===== src/rtl/root_pkg.sv =====
// root_pkg: shared types and widths for the Root engine dispatcher.
//   state_t - dispatcher FSM states
//   job_t   - one buffered root request {radicand, degree, tag}
package root_pkg;
   localparam int RAD_W = 10;
   localparam int DEG_W = 3;
   localparam int RES_W = 20;
   localparam int TAG_W = 2;
   localparam int JOB_W = RAD_W + DEG_W + TAG_W;
   typedef enum logic [2:0] {IDLE, LAUNCH, WAIT, HOLD, DRAIN} state_t;
   typedef struct packed {
      logic [RAD_W-1:0] radicand;
      logic [DEG_W-1:0] degree;
      logic [TAG_W-1:0] tag;
   } job_t;
endpackage


===== src/rtl/root_req_fifo.sv =====
// root_req_fifo: synchronous FIFO of packed jobs, head visible on dout.
//   clk, rst  - clock, synchronous active-high reset (empties the FIFO)
//   push, din - write din when push
//   pop       - drop the head entry
//   dout      - current head entry
//   full      - no free entry
//   empty     - no valid entry
module root_req_fifo
   import root_pkg::*;
#(
   parameter int DEPTH = 4
) (
   input  logic             clk,
   input  logic             rst,
   input  logic             push,
   input  logic             pop,
   input  logic [JOB_W-1:0] din,
   output logic [JOB_W-1:0] dout,
   output logic             full,
   output logic             empty
);
   localparam int AW = $clog2(DEPTH);
   logic [AW:0]      wptr, rptr;
   logic [JOB_W-1:0] mem [DEPTH];
   logic             wen;
   // The extra pointer bit separates full (bits differ) from empty (bits equal).
   assign empty = wptr == rptr;
   assign full  = (wptr[AW] != rptr[AW]) && (wptr[AW-1:0] == rptr[AW-1:0]);
   assign dout  = mem[rptr[AW-1:0]];
   // A write into a full FIFO is only legal when the head leaves in the same cycle.
   assign wen   = push && (!full || pop);
   always_ff @(posedge clk) begin
      if (rst) begin
         wptr <= '0;
         rptr <= '0;
      end else begin
         if (wen) wptr <= wptr + (AW+1)'(1);
         if (pop && !empty) rptr <= rptr + (AW+1)'(1);
      end
   end
   always_ff @(posedge clk) begin
      if (wen) mem[wptr[AW-1:0]] <= din;
   end
endmodule


===== src/rtl/root_job_dispatcher.sv =====
// root_job_dispatcher: buffers root requests and feeds them one at a time to the Root engine.
//   clk, rst                     - clock, synchronous active-high reset
//   req_valid/ready              - request handshake; req_radicand, req_degree, req_tag
//   eng_in_valid, eng_in_data_1/2 - engine launch (pulse held LAUNCH_CYCLES, data held for the job)
//   eng_out_valid, eng_out_data  - engine result (valid high for two cycles)
//   resp_valid/ready             - response handshake; resp_data, resp_tag, resp_err
//   fault                        - sticky watchdog timeout flag, cleared only by rst
module root_job_dispatcher
   import root_pkg::*;
#(
   parameter int FIFO_DEPTH    = 4,
   parameter int LAUNCH_CYCLES = 2,
   parameter int WDOG_LIMIT    = 96
) (
   input  logic             clk,
   input  logic             rst,
   input  logic             req_valid,
   output logic             req_ready,
   input  logic [RAD_W-1:0] req_radicand,
   input  logic [DEG_W-1:0] req_degree,
   input  logic [TAG_W-1:0] req_tag,
   output logic             eng_in_valid,
   output logic [RAD_W-1:0] eng_in_data_1,
   output logic [DEG_W-1:0] eng_in_data_2,
   input  logic             eng_out_valid,
   input  logic [RES_W-1:0] eng_out_data,
   output logic             resp_valid,
   input  logic             resp_ready,
   output logic [RES_W-1:0] resp_data,
   output logic [TAG_W-1:0] resp_tag,
   output logic             resp_err,
   output logic             fault
);
   localparam int LW = $clog2(LAUNCH_CYCLES + 1);
   localparam int WW = $clog2(WDOG_LIMIT + 1);
   state_t           state, nxt;
   logic [JOB_W-1:0] head_w;
   job_t             head;
   logic             full, empty, push, pop, hit, tmo;
   logic             rdy_q, ov_q, fault_q, rerr_q;
   logic [LW-1:0]    lcnt;
   logic [WW-1:0]    wdog;
   logic [RAD_W-1:0] d1_q;
   logic [DEG_W-1:0] d2_q;
   logic [RES_W-1:0] rdata_q;
   logic [TAG_W-1:0] rtag_q;
   assign head = job_t'(head_w);
   // rdy_q keeps req_ready low through reset and for the cycle rst falls.
   assign req_ready     = rdy_q && !full && !fault_q;
   assign push          = req_valid && req_ready;
   assign eng_in_valid  = state == LAUNCH;
   assign eng_in_data_1 = d1_q;
   assign eng_in_data_2 = d2_q;
   assign resp_valid    = state == HOLD;
   assign resp_data     = rdata_q;
   assign resp_tag      = rtag_q;
   assign resp_err      = rerr_q;
   assign fault         = fault_q;
   root_req_fifo #(.DEPTH(FIFO_DEPTH)) u_fifo (
      .clk   (clk),
      .rst   (rst),
      .push  (push),
      .pop   (pop),
      .din   ({req_radicand, req_degree, req_tag}),
      .dout  (head_w),
      .full  (full),
      .empty (empty)
   );
   always_comb begin
      nxt = state;
      pop = 1'b0;
      hit = 1'b0;
      tmo = 1'b0;
      case (state)
         IDLE: begin
            if (!empty && !fault_q) begin
               pop = 1'b1;
               nxt = (head.degree == '0) ? HOLD : LAUNCH;
            end
         end
         LAUNCH: if (lcnt == LW'(LAUNCH_CYCLES - 1)) nxt = WAIT;
         WAIT: begin
            // Only the rising edge counts; the engine's second valid cycle lands in HOLD.
            if (eng_out_valid && !ov_q) begin
               hit = 1'b1;
               nxt = HOLD;
            end else if (wdog == WW'(WDOG_LIMIT - 1)) begin
               tmo = 1'b1;
               nxt = HOLD;
            end
         end
         HOLD: if (resp_ready) nxt = DRAIN;
         // One quiet cycle of eng_out_valid means the engine is back in init.
         DRAIN: if (!eng_out_valid) nxt = IDLE;
         default: nxt = IDLE;
      endcase
   end
   always_ff @(posedge clk) begin
      if (rst) begin
         state   <= IDLE;
         rdy_q   <= 1'b0;
         ov_q    <= 1'b0;
         fault_q <= 1'b0;
         lcnt    <= '0;
         wdog    <= '0;
         d1_q    <= '0;
         d2_q    <= '0;
         rdata_q <= '0;
         rtag_q  <= '0;
         rerr_q  <= 1'b0;
      end else begin
         state <= nxt;
         rdy_q <= 1'b1;
         ov_q  <= eng_out_valid;
         lcnt  <= (state == LAUNCH) ? lcnt + LW'(1) : '0;
         wdog  <= (state == WAIT) ? wdog + WW'(1) : '0;
         if (pop) begin
            d1_q    <= head.radicand;
            d2_q    <= head.degree;
            rtag_q  <= head.tag;
            rerr_q  <= head.degree == '0;
            rdata_q <= '0;
         end
         if (hit) rdata_q <= eng_out_data;
         if (tmo) begin
            rdata_q <= '0;
            rerr_q  <= 1'b1;
            fault_q <= 1'b1;
         end
      end
   end
endmodule


===== config.mk =====
export PLATFORM = asap7
export DESIGN_NAME = root_job_dispatcher
export DESIGN_NICKNAME = d
export VERILOG_FILES = /design/src/rtl/root_pkg.sv /design/src/rtl/root_req_fifo.sv /design/src/rtl/root_job_dispatcher.sv
export SDC_FILE = /design/constraint.sdc
export NUM_CORES = 1
export LEC_CHECK = 0
export ABC_AREA = 1
export BUFFER_PORTS_ARGS = -buffer_cell BUFx2_ASAP7_75t_R
export CAP_MARGIN = 10
export CORE_UTILIZATION = 54
export CORNER = BC
export CTS_CLUSTER_SIZE = 30
export DETAILED_ROUTE_END_ITERATION = 6
export GPL_TIMING_DRIVEN = 0
export PLACE_DENSITY = 0.79
export SYNTH_ARGS = -nofsm -noshare
export SYNTH_HDL_FRONTEND = slang
export SYNTH_HIERARCHICAL = 1
export SYNTH_MINIMUM_KEEP_SIZE = 0
export SYNTH_SLANG_ARGS = --single-unit
export TNS_END_PERCENT = 10

===== constraint.sdc =====
# times in ps, capacitances in fF
create_clock -name clk -period 260 [get_ports clk]
set_input_delay 39 -clock clk [delete_from_list [all_inputs] [get_ports clk]]
set_output_delay 39 -clock clk [all_outputs]
set_load 2 [all_outputs]

==> metrics, run 1 <==
DR DRC count 0; die extent in x around 16 um; routing layer with the top usage in global route M2; aggregate global-route resource usage 0.09042; endpoint type of the worst setup path register; overall routed net length approximately 1.7 mm; setup-violating endpoint count in the final report 0; number of buffers created by CTS 17; first-pass GRT wire length approximately 2.8 mm; Total Die Area 244.1 um2; kind of critical path reg2reg; RSZ-0062 raised after global routing no; area share of and/or/nand/nor cells after synthesis 0.3029; Layout Nets ~900; largest net degree at the start of global routing 17; setup slack on the worst flop-to-flop path 9 ps; clock tree root buffer cell BUFx4; number of max-capacitance violations reported 0; power density of the placed cells about 22000 mW/mm2; area grow syn2layout 17.27%; worst min-delay path endpoint u_fifo/mem[1][8]$_DFFE_PP_; routed length per placed instance between 1.5 and 2 um; run status completed; final std cell area, no fill between 100 and 150 um2; post-detailed-placement cell area 108.0 um2; height of the die approximately 16 um; Total Neg Setup Slack 0 ps; via density per instance ~6.4; most frequent CP cell NAND3x1; count of pins over their slew limit 0; source of the worst hold timing path req_radicand[3]; leakage power total roughly 78 nW; library cells used by synthesis 29; Slew headroom 0.8289; area fraction in compound gates after synthesis 0.2112; total of buffers placed on input and output ports 63; number of ports placed on the die boundary 80; final global-route overflow total 0; type of element launching the critical path register; number of DRC violations after detailed-routing iteration 0 146; dominant combinational cell family by area after synthesis simple AND/OR/NAND/NOR gates; area of the core approximately 180 um2; overall via count from detail_route about 6200; routing usage on M4 0.02318; starting density of the core 0.5477; IR drop worst, VDD ~0.0064 V; number of instances on the worst hold path 3; antenna fix cells 0; share of post-route cells with drive strength above 1 0.3989; count of antenna-violating nets left after detailed routing 0; Arr. time, crit path approximately 300 ps; M2 track demand over resource 0.2167; Avg Cell Area, Syn between 0.1 and 0.15 um2; crit path cell chain XOR2x2 > NOR3x2 > INVx2 > NAND3x1 > NOR2x2 > BUFx6f > INVx3 > AOI21x1 > BUFx10 > BUFx12f > NAND3x1 > NAND2x2; source-to-sink clock delay at the later pin of the worst-skew pair between 60 and 70 ps; number of clock sinks seen by CTS 119; TritonCTS clock tree done; synthesis-stage register bit count roughly 120; count of mapped cells out of synthesis ~740; final clock skew around 3.8 ps; required arrival time at the worst endpoint ~310 ps; Detailed Place HPWL 1.299 mm; Achievable Freq ~4.0 GHz; Syn Nets around 780; H-Tree Level Count 4; HP Class in2reg; adder-cell area share of the yosys netlist 0; RR Startpoint u_fifo/rptr[0]$_SDFFE_PP0P_; global placer's final weighted congestion roughly 0.55; Tightest Pin Transition 54.74 ps; largest stage delay on the critical path slightly below 50 ps; synthesized-area fraction occupied by xor and xnor cells 0.01440; M3 usage 0.1771; share of synthesized area occupied by flip-flops and latches 0.3462; Hold Vio Cnt, Final 0; number of global-route vias before repair roughly 6000; worst reg2reg path endpoint u_fifo/mem[0][13]$_DFFE_PP_; highest-delay cell along the critical path DFFHQNx1; largest fanout on the critical path 11; clk buf depth 2; 1st-pass router iterations 4; share of the cycle needed by the critical path after routing 0.9648; number of rows created at floorplan 50; post-CTS clock slew at the launch and capture registers of the worst setup and hold paths about 11 ps; Tmin final 250.8 ps; number of cells traversed by the worst register-to-register path 12; post-synthesis instance area ~100 um2; number of warnings printed during yosys synthesis 33
power by group:
| group | internal [W] | leakage [nW] | switching [W] |
|---|---|---|---|
| Combinational | 0.000338 | 52.8 | 0.000454 |
| Clock | 0.000622 | 5.61 | 0.000289 |
| Sequential | 0.000878 | 19.3 | 0.0000597 |
logic make-up after synthesis:
group / count (synthesis)
AO/OA/AOI/OAI: 196
XOR/XNOR: 9
buffers and inverters: 188
flip-flops: 119
AND/OR/NAND/NOR: 225
stage by stage:
step	instances	hold slack [ps]	power (W)	util	worst slack, ps
after floorplan	737	40.09	0.001617	-	1.351
after detailed placement	900	41.58	0.001725	0.5900	-22.99
after global placement	900	41.61	0.001717	0.5900	-19.38
after CTS	964	1.234	0.002639	0.6359	4.957
final	975	3.409	0.002641	0.6423	9.155
after global routing	975	0.04308	0.002713	0.6423	2.038
layout make-up:
type | instances | area [um2]
Buffer | 62 | 7.086
Clock buffer | 30 | 5.861
Clock inverter | 2 | 0.1458
Fill cell | 907 | 65.45
Inverter | 126 | 5.570
Multi-Input combinational cell | 430 | 53.10
Sequential cell | 119 | 34.70
Tap cell | 100 | 2.916
Timing Repair Buffer | 106 | 8.150
state kept, by name (all words and copies together), names as in the netlist, named ones only:
signal and count:
rdy_q 1, eng_in_data_2 3, lcnt 2, u_fifo/rptr 3
u_fifo/wptr 3, resp_tag 2, eng_in_data_1 10, ov_q 1
resp_err 1, resp_data 20, state 3, fault 1
u_fifo/mem 60, wdog 7
worst max-delay path by stage:
stage / start / to / slack (ps) / cells after the start
6_report: u_fifo/rptr[0]$_SDFFE_PP0P_ / u_fifo/mem[0][13]$_DFFE_PP_ / 9 / 12
5_1_grt: u_fifo/wptr[1]$_SDFFE_PP0P_ / u_fifo/mem[0][13]$_DFFE_PP_ / 2 / 13
4_1_cts: u_fifo/wptr[1]$_SDFFE_PP0P_ / u_fifo/mem[2][5]$_DFFE_PP_ / 5 / 13
3_5_place_dp: u_fifo/wptr[0]$_SDFFE_PP0P_ / u_fifo/mem[2][5]$_DFFE_PP_ / -23 / 13
3_3_place_gp: u_fifo/wptr[0]$_SDFFE_PP0P_ / u_fifo/mem[3][14]$_DFFE_PP_ / -19 / 13
2_1_floorplan: u_fifo/wptr[0]$_SDFFE_PP0P_ / u_fifo/mem[1][1]$_DFFE_PP_ / 1 / 13
routing by layer:
| metal | part of all wire | routed length, um |
|---|---|---|
| M7 | 0 | 0 |
| M6 | 0 | 0 |
| M5 | 0.022 | 39 |
| M4 | 0.074 | 130 |
| M3 | 0.49 | 849 |
| M2 | 0.42 | 725 |
synth_stat cells, drive strengths merged:
library cell,count,share of area
BUF,62,0.070
OR4,1,0.0010
OAI21,67,0.078
NAND3,67,0.11
OR3,2,0.0017
NAND2,96,0.12
AOI22,20,0.029
OR2,2,0.0017
XNOR2,1,0.0016
OA21,34,0.035
NOR2,41,0.053
DFFHQN,119,0.35
INV,126,0.055
NOR3,3,0.0061
AOI21,14,0.016
AND2,7,0.0067
AO21,61,0.053
XOR2,8,0.013
AND3,6,0.0052
timing repair:
action                                  CTS  global route
gates resized for setup                   0             5
pin swaps                                 3             2
hold buffers                             29             0
endpoints found under the setup margin   60            51
endpoints found under the hold margin    49             0
setup buffers                             3             8
gates cloned                              0             3
worst max-delay path, delay by kind of cell (launching register included):
family,cells,cell delay [ps]
xor+xnor,1,36
flops,1,49
simple gates,5,61
buf+inv,5,72
compound gates,1,10
layout by cell type (no fill, tap or decap), types with 20 or more instances in the layout:
cell type	netlist	layout
AO21x1	61	61
AOI22x1	20	20
BUFx2	27	123
BUFx3	13	23
DFFHQNx1	119	119
INVx1	125	123
NAND2x1	34	34
NAND2x2	62	62
NAND3x1	67	67
NOR2x2	30	30
OA21x2	34	34
OAI21x1	67	67
(Power assumes the default switching activity.)
==> inputs of run 2 (changes only) <==
--- a/config.mk
+++ b/config.mk
@@ -8,12 +8,14 @@
 export ABC_AREA = 1
 export BUFFER_PORTS_ARGS = -buffer_cell BUFx2_ASAP7_75t_R
 export CAP_MARGIN = 10
-export CORE_UTILIZATION = 54
+export CELL_PAD_IN_SITES_DETAIL_PLACEMENT = 0
+export CELL_PAD_IN_SITES_GLOBAL_PLACEMENT = 1
+export CORE_UTILIZATION = 43
 export CORNER = BC
 export CTS_CLUSTER_SIZE = 30
 export DETAILED_ROUTE_END_ITERATION = 6
 export GPL_TIMING_DRIVEN = 0
-export PLACE_DENSITY = 0.79
+export PLACE_DENSITY_LB_ADDON = 0.1
 export SYNTH_ARGS = -nofsm -noshare
 export SYNTH_HDL_FRONTEND = slang
 export SYNTH_HIERARCHICAL = 1
==> run 2 against run 1 <==
Combinational power barely moved. Clock skew is 0.27 ps higher. Critical path depth is the same. Via count is 0.21% lower. Global-route usage is 1.1 points lower. Final area is 0.19% lower. Critical path type unchanged. Critical endpoint is now u_fifo/mem[3][14]$_DFFE_PP_.
==> metrics, run 2 (synthesis gave the netlist of run 1 again) <==
run status completed (unchanged); Total Die Area 298.1 um2 (was 244.1 um2); number of clock sinks seen by CTS 119 (unchanged); first-pass GRT wire length 3.036 mm (was 2.816 mm); most used cells in the layout excluding fill and tap cells 123 x INVx1, 120 x BUFx2, 119 x DFFHQNx1 (was 123 x INVx1, 123 x BUFx2, 119 x DFFHQNx1); type of element launching the critical path register (unchanged); source-to-sink clock delay at the later pin of the worst-skew pair 62 ps (was 61 ps); number of rows created at floorplan 56 (was 50); share of the cycle needed by the critical path after routing 0.9615 (was 0.9648); routed length per placed instance 1.927 um (was 1.790 um); most common cell after layout, fill and taps aside INVx1; final-layout fill cell count 1169 (was 907); Detailed Place HPWL 1.475 mm (was 1.299 mm); leakage power total 77.17 nW (was 77.70 nW); endpoint type of the worst setup path register (unchanged); largest stage delay on the critical path 39 ps (was 49 ps); height of the die 17.27 um (was 15.62 um); number of max-capacitance violations reported 0 (unchanged); count of antenna-violating nets left after detailed routing 0 (unchanged); TritonCTS clock tree done (unchanged); area grow syn2layout 17.05% (was 17.27%); number of ports placed on the die boundary 80 (unchanged); final global-route overflow total 0 (unchanged); fin worst setup slack 10.02 ps (was 9.155 ps); Achievable Freq 4.000 GHz (was 3.987 GHz); post-detailed-placement cell area 108.3 um2 (was 108.0 um2); number of buffers created by CTS 17 (unchanged); die extent in x 17.27 um (was 15.62 um); IR drop worst, VDD 0.006171 V (was 0.006379 V); H-Tree Level Count 4 (unchanged); final std cell area, no fill 117.3 um2 (was 117.5 um2); final clock skew 4.094 ps (was 3.828 ps); Tightest Pin Transition 56.73 ps (was 54.74 ps); Largest register FFs 60 (unchanged); number of DRC violations after detailed-routing iteration 0 75 (was 146); via density per instance 6.342 (was 6.401); Layout Nets 897 (was 902); HP Class in2reg (unchanged); global placer's final weighted congestion 0.5291 (was 0.5517); overall via count from detail_route 6228 (was 6241); largest net degree at the start of global routing 17 (unchanged); setup-violating endpoint count in the final report 0 (unchanged); Arr. time, crit path 302 ps (was 301 ps); DR DRC count 0 (unchanged); clk buf depth 2 (unchanged); starting density of the core 0.4353 (was 0.5477); total of buffers placed on input and output ports 63 (unchanged); 1st-pass router iterations 4 (unchanged); power density of the placed cells 22410 mW/mm2 (was 22470 mW/mm2); area of the core 230.2 um2 (was 183.0 um2); kind of critical path reg2reg (unchanged); count of pins over their slew limit 0 (unchanged); crit path cell chain BUFx6f > XOR2x2 > BUFx3 > NOR3x2 > NOR3x1 > AND2x2 > INVx1 > AOI21x1 > BUFx10 > BUFx12f > NAND3x1 > NAND2x2 (was XOR2x2 > NOR3x2 > INVx2 > NAND3x1 > NOR2x2 > BUFx6f > INVx3 > AOI21x1 > BUFx10 > BUFx12f > NAND3x1 > NAND2x2); antenna fix cells 0 (unchanged); share of post-route cells with drive strength above 1 0.3954 (was 0.3989); aggregate global-route resource usage 0.07954 (was 0.09042); Slew headroom 0.8227 (was 0.8289); Hold Vio Cnt, Final 0 (unchanged); required arrival time at the worst endpoint 312 ps (was 310 ps); Tmin final 250.0 ps (was 250.8 ps); overall routed net length 1.892 mm (was 1.745 mm); worst slack at placement -25.85 ps (was -22.99 ps); clock tree root buffer cell BUFx4 (unchanged); largest fanout on the critical path 11 (unchanged); number of global-route vias before repair 6079 (was 5928); highest-delay cell along the critical path DFFHQNx1 (unchanged); post-CTS clock slew at the launch and capture registers of the worst setup and hold paths 13 ps (was 11 ps)
-- run 2: cell types whose count changed in the layout (fill, tap and decap cells not counted) --
cell	change
BUFx12	-1
BUFx2	-3
BUFx3	-5
BUFx4f	-4
INVx3	+2
INVx5	+4
INVx6	+2
-- run 2: power by group --
group / internal, W / switching [W]
Clock: 0.000568 / 0.000335
Sequential: 0.000877 / 0.0000596
Combinational: 0.000335 / 0.000455
-- run 2: layer usage --
layer	wire, um	share of wire	track usage	vias up
M1	-	-	-	2568
M2	822	0.43	0.1879	3449
M3	934	0.49	0.1588	169
M4	95	0.050	0.02162	42
M5	40	0.021	0.01954	0
M6	0	0	0	0
M7	0	0	0	-
-- run 2: worst paths after layout --
| path | startpoint | end | slack [ps] | depth (start not counted) |
|---|---|---|---|---|
| max | u_fifo/wptr[1]$_SDFFE_PP0P_ | u_fifo/mem[3][14]$_DFFE_PP_ | 10 | 12 |
| max reg2reg | u_fifo/wptr[1]$_SDFFE_PP0P_ | u_fifo/mem[3][14]$_DFFE_PP_ | 10 | 12 |
| min reg2reg | fault$_SDFFE_PP0P_ | fault$_SDFFE_PP0P_ | 42 | 1 |
| min | req_radicand[3] | u_fifo/mem[1][8]$_DFFE_PP_ | 2 | 3 |
-- run 2: final cells by class --
type,instances,area [um2],area share
multi-input cells,430,53.10,0.4526
repair buffers,101,7.713,0.06575
well taps,112,3.266,0.02784
clock buffers,22,4.943,0.04213
clock inverters,10,0.9331,0.007954
flip-flops and latches,119,34.70,0.2958
inverters,126,5.570,0.04748
plain buffers,62,7.086,0.06040
-- run 2: through the flow --
| stage | total power [W] | hold slack, ps | util | cells | setup TNS (ps) |
|---|---|---|---|---|---|
| 3_5_place_dp | 0.001731 | 42.21 | 0.4704 | 912 | -1268 |
| 2_1_floorplan | 0.001617 | 40.09 | - | 737 | 0 |
| 3_3_place_gp | 0.001724 | 41.60 | 0.4704 | 912 | -1203 |
| 6_report | 0.002629 | 2.057 | 0.5095 | 982 | 0 |
| 5_1_grt | 0.002708 | 0.2722 | 0.5095 | 982 | -0.2989 |
| 4_1_cts | 0.002638 | 0.2733 | 0.5063 | 976 | -0.7871 |
-- run 2: critical path, delay by kind of cell (launching register included) --
kind,cells,cell delay [ps]
buf+inv,5,83
simple gates,5,62
flops,1,39
xor+xnor,1,29
compound gates,1,11
-- run 2: timing repair --
| action | CTS | global route |
|---|---|---|
| setup endpoints to repair | 60 | 60 |
| setup buffers | 3 | 3 |
| hold buffers | 29 | 1 |
| gates cloned | 0 | 2 |
| pin swaps | 2 | 3 |
| gates resized for setup | 0 | 5 |
| hold endpoints to repair | 57 | 1 |
==> inputs of run 3 (changes only) <==
--- a/config.mk
+++ b/config.mk
@@ -5,13 +5,14 @@
 export SDC_FILE = /design/constraint.sdc
 export NUM_CORES = 1
 export LEC_CHECK = 0
-export ABC_AREA = 1
+export ABC_AREA = 0
 export BUFFER_PORTS_ARGS = -buffer_cell BUFx2_ASAP7_75t_R
 export CAP_MARGIN = 10
 export CELL_PAD_IN_SITES_DETAIL_PLACEMENT = 0
 export CELL_PAD_IN_SITES_GLOBAL_PLACEMENT = 1
-export CORE_UTILIZATION = 43
+export CORE_UTILIZATION = 41
 export CORNER = BC
+export CTS_CLUSTER_DIAMETER = 40
 export CTS_CLUSTER_SIZE = 30
 export DETAILED_ROUTE_END_ITERATION = 6
 export GPL_TIMING_DRIVEN = 0
==> run 3 against run 2 <==
Via count decreased by 9.3%. Highest routed layer unchanged. Largest power group unchanged. Utilization fell by 0.27 points. Combinational power down 23%.
==> metrics, run 3 <==
run status completed (unchanged); Synth top area share 0.4369 (was 0.3462); number of rows created at floorplan 51 (was 56); Achievable Freq 3.911 GHz (was 4.000 GHz); most area-hungry cell type in the Yosys netlist DFFHQNx1 (unchanged); Avg Cell Area, Syn 0.1255 um2 (was 0.1360 um2); share of the cycle needed by the critical path after routing 0.9835 (was 0.9615); DR DRC count 0 (unchanged); Top FF cell, synth DFFHQNx1 (unchanged); path length in cells of the critical path 12 (unchanged); HP Class in2reg (unchanged); number of ports placed on the die boundary 80 (unchanged); adder-cell area share of the yosys netlist 0 (unchanged); final clock skew 8.380 ps (was 4.094 ps); Slew headroom 0.8376 (was 0.8227); first-pass GRT wire length 2.629 mm (was 3.036 mm); total of buffers placed on input and output ports 79 (was 63); final hold slack 1.682 ps (was 2.057 ps); leading cell types by total area after synthesis DFFHQNx1 44%, AND3x1 6.7%, AO21x1 6.6% (was DFFHQNx1 35%, NAND3x1 11%, NAND2x2 9.0%); power density of the placed cells 24900 mW/mm2 (was 22410 mW/mm2); number of DRC violations after detailed-routing iteration 0 95 (was 75); library cells used by synthesis 32 (was 29); setup-violating endpoint count in the final report 0 (unchanged); starting density of the core 0.4156 (was 0.4353); most used cells in the layout excluding fill and tap cells 123 x BUFx2, 115 x DFFHQNx1, 109 x INVx1 (was 123 x INVx1, 120 x BUFx2, 119 x DFFHQNx1); final std cell area, no fill 96.85 um2 (was 117.3 um2); crit path cell chain BUFx6f > BUFx3 > XNOR2x1 > AND3x1 > NOR3x1 > AND2x4 > INVx1 > OR3x1 > BUFx3 > NOR2x2 > BUFx6f > OA21x2 (was BUFx6f > XOR2x2 > BUFx3 > NOR3x2 > NOR3x1 > AND2x2 > INVx1 > AOI21x1 > BUFx10 > BUFx12f > NAND3x1 > NAND2x2); aggregate global-route resource usage 0.08378 (was 0.07954); overall routed net length 1.695 mm (was 1.892 mm); kind of critical path reg2reg (unchanged); overall via count from detail_route 5651 (was 6228); routed length per placed instance 1.928 um (was 1.927 um); Largest register FFs 60 (unchanged); post-detailed-placement cell area 88.38 um2 (was 108.3 um2); post-synthesis instance area 79.42 um2 (was 100.2 um2); area fraction in compound gates after synthesis 0.2187 (was 0.2112); largest stage delay on the critical path 39 ps (about the same); count of mapped cells out of synthesis 633 (was 737); final core utilization 0.5068 (was 0.5095); Layout Nets 804 (was 897); count of pins over their slew limit 0 (unchanged); antenna fix cells 0 (unchanged); area share of and/or/nand/nor cells after synthesis 0.2155 (was 0.3029); most common cell after layout, fill and taps aside BUFx2 (was INVx1); post-CTS clock slew at the launch and capture registers of the worst setup and hold paths 10 ps (was 13 ps); die extent in x 15.92 um (was 17.27 um); height of the die 15.92 um (was 17.27 um); largest net degree at the start of global routing 17 (unchanged); source-to-sink clock delay at the later pin of the worst-skew pair 65 ps (was 62 ps); most common cell in the synthesized netlist DFFHQNx1 (was INVx1); number of warnings printed during yosys synthesis 33 (unchanged); RSZ-0062 raised after global routing no; synth cell count leaders 119 x DFFHQNx1, 110 x INVx1, 61 x AND3x1 (was 125 x INVx1, 119 x DFFHQNx1, 67 x NAND3x1, 67 x OAI21x1, 62 x NAND2x2); area of the core 191.1 um2 (was 230.2 um2); area grow syn2layout 21.96% (was 17.05%); number of buffers created by CTS 17 (unchanged); Tmin final 255.7 ps (was 250.0 ps); Tightest Pin Transition 51.98 ps (was 56.73 ps); required arrival time at the worst endpoint 315 ps (was 312 ps); number of clock sinks seen by CTS 119 (unchanged); count of antenna-violating nets left after detailed routing 0 (unchanged); H-Tree Level Count 4 (unchanged); worst path buffer plus inverter count 5 (unchanged); Hold Vio Cnt, Final 0 (unchanged); Detailed Place HPWL 1.267 mm (was 1.475 mm); Total Die Area 253.4 um2 (was 298.1 um2); share of synthesized flip-flops with an asynchronous set or reset 0 (unchanged); dominant combinational cell family by area after synthesis compound AO/OA/AOI/OAI gates (was simple AND/OR/NAND/NOR gates); Syn Nets 673 (was 777); family with the most delay on the worst path simple AND/OR/NAND/NOR gates (was buffers and inverters); Arr. time, crit path 310 ps (was 302 ps); largest fanout on the critical path 10 (was 11); final global-route overflow total 0 (unchanged); global placer's final weighted congestion 0.5676 (was 0.5291); clock tree root buffer cell BUFx4 (unchanged); number of max-capacitance violations reported 0 (unchanged); synthesis-stage register bit count 119 (unchanged); TritonCTS clock tree done (unchanged); share of post-route cells with drive strength above 1 0.4144 (was 0.3954); via density per instance 6.429 (was 6.342); number of cells traversed by the worst register-to-register path 12 (unchanged); type of element launching the critical path register (unchanged); leakage power total 66.41 nW (was 77.17 nW); share of synthesized area occupied by flip-flops and latches 0.4369 (was 0.3462); IR drop worst, VDD 0.005937 V (was 0.006171 V); 1st-pass router iterations 3 (was 4); highest-delay cell along the critical path DFFHQNx1 (unchanged); clk buf depth 2 (unchanged); number of global-route vias before repair 5322 (was 6079); synthesized-area fraction occupied by xor and xnor cells 0.01854 (was 0.01440); endpoint type of the worst setup path register (unchanged); number of instances on the worst hold path 3 (unchanged)
-- run 3: cell count changes after synthesis, sizes merged, moves of 20 or more --
| cell | delta |
|---|---|
| NOR2 | -21 |
| BUF | -21 |
| AND2 | +24 |
| OR3 | +22 |
| NAND3 | -67 |
| OAI21 | -62 |
| NAND2 | -67 |
| AND3 | +55 |
| AO22 | +20 |
| OA211 | +34 |
-- run 3: kinds of logic after synthesis --
| kind of cell | after synthesis |
|---|---|
| compound gates | 165 |
| xor+xnor | 9 |
| buf+inv | 151 |
| flops | 119 |
| simple gates | 189 |
-- run 3: what timing repair did --
action / 4_1_cts / 5_1_grt
pin swaps: 3 / 3
hold buffers: 2 / 15
setup endpoints to repair: 63 / 52
setup buffers: 8 / 9
gates cloned: 0 / 0
hold endpoints to repair: 3 / 16
resized for setup: 10 / 3
-- run 3: worst register-to-register path: cells and delay by family (launching register included) --
kind                      cells  stage delay (ps)
buffers and inverters         5               76
AOI/OAI and AO/OA             1               21
xor gates and xnor gates      1               18
and+or+nand+nor               5               90
DFF                           1               39
-- run 3: final cells by class --
type | instances | area [um2]
Clock buffer | 28 | 5.263
Fill cell | 1048 | 94.25
Timing Repair Buffer | 113 | 8.486
Sequential cell | 119 | 34.76
Multi-Input combinational cell | 363 | 36.10
Tap cell | 102 | 2.974
Clock inverter | 4 | 0.2916
Inverter | 110 | 4.826
Buffer | 40 | 4.155
-- run 3: path summary, 6_finish.rpt --
kind / start / end / slack, ps
worst max-delay path: u_fifo/rptr[0]$_SDFFE_PP0P_ / u_fifo/mem[3][9]$_DFFE_PP_ / 4
worst min-delay path: eng_out_data[7] / resp_data[7]$_SDFFE_PP0P_ / 2
worst max register to register: u_fifo/rptr[0]$_SDFFE_PP0P_ / u_fifo/mem[3][9]$_DFFE_PP_ / 4
worst min register to register: fault$_SDFFE_PP0P_ / fault$_SDFFE_PP0P_ / 41
-- run 3: power breakdown --
group | leakage (nW) | internal (W) | switching [W]
clock | 5.12 | 0.000563 | 0.000293
combinational | 41.8 | 0.000319 | 0.000287
sequential | 19.4 | 0.000893 | 0.0000560
total | 66.4 | 0.00178 | 0.000636
-- run 3: through the flow --
stage	std cells	power [W]	TNS [ps]	setup slack, ps
finish	879	0.002412	0	4.291
global route	879	0.002481	0	0.2046
CTS	856	0.002408	-15.76	-1.701
detailed placement	814	0.001548	-1229	-26.62
global placement	814	0.001544	-1210	-26.90
floorplan	633	0.001434	0	0.3834
-- run 3: layer usage --
layer / up-vias / wire length, um / track usage
M3: 244 / 812 / 0.1668
M1: 2344 / - / -
M6: 0 / 0 / 0
M7: - / 0 / 0
M4: 46 / 132 / 0.02698
M5: 0 / 46 / 0.02654
M2: 3017 / 703 / 0.1890
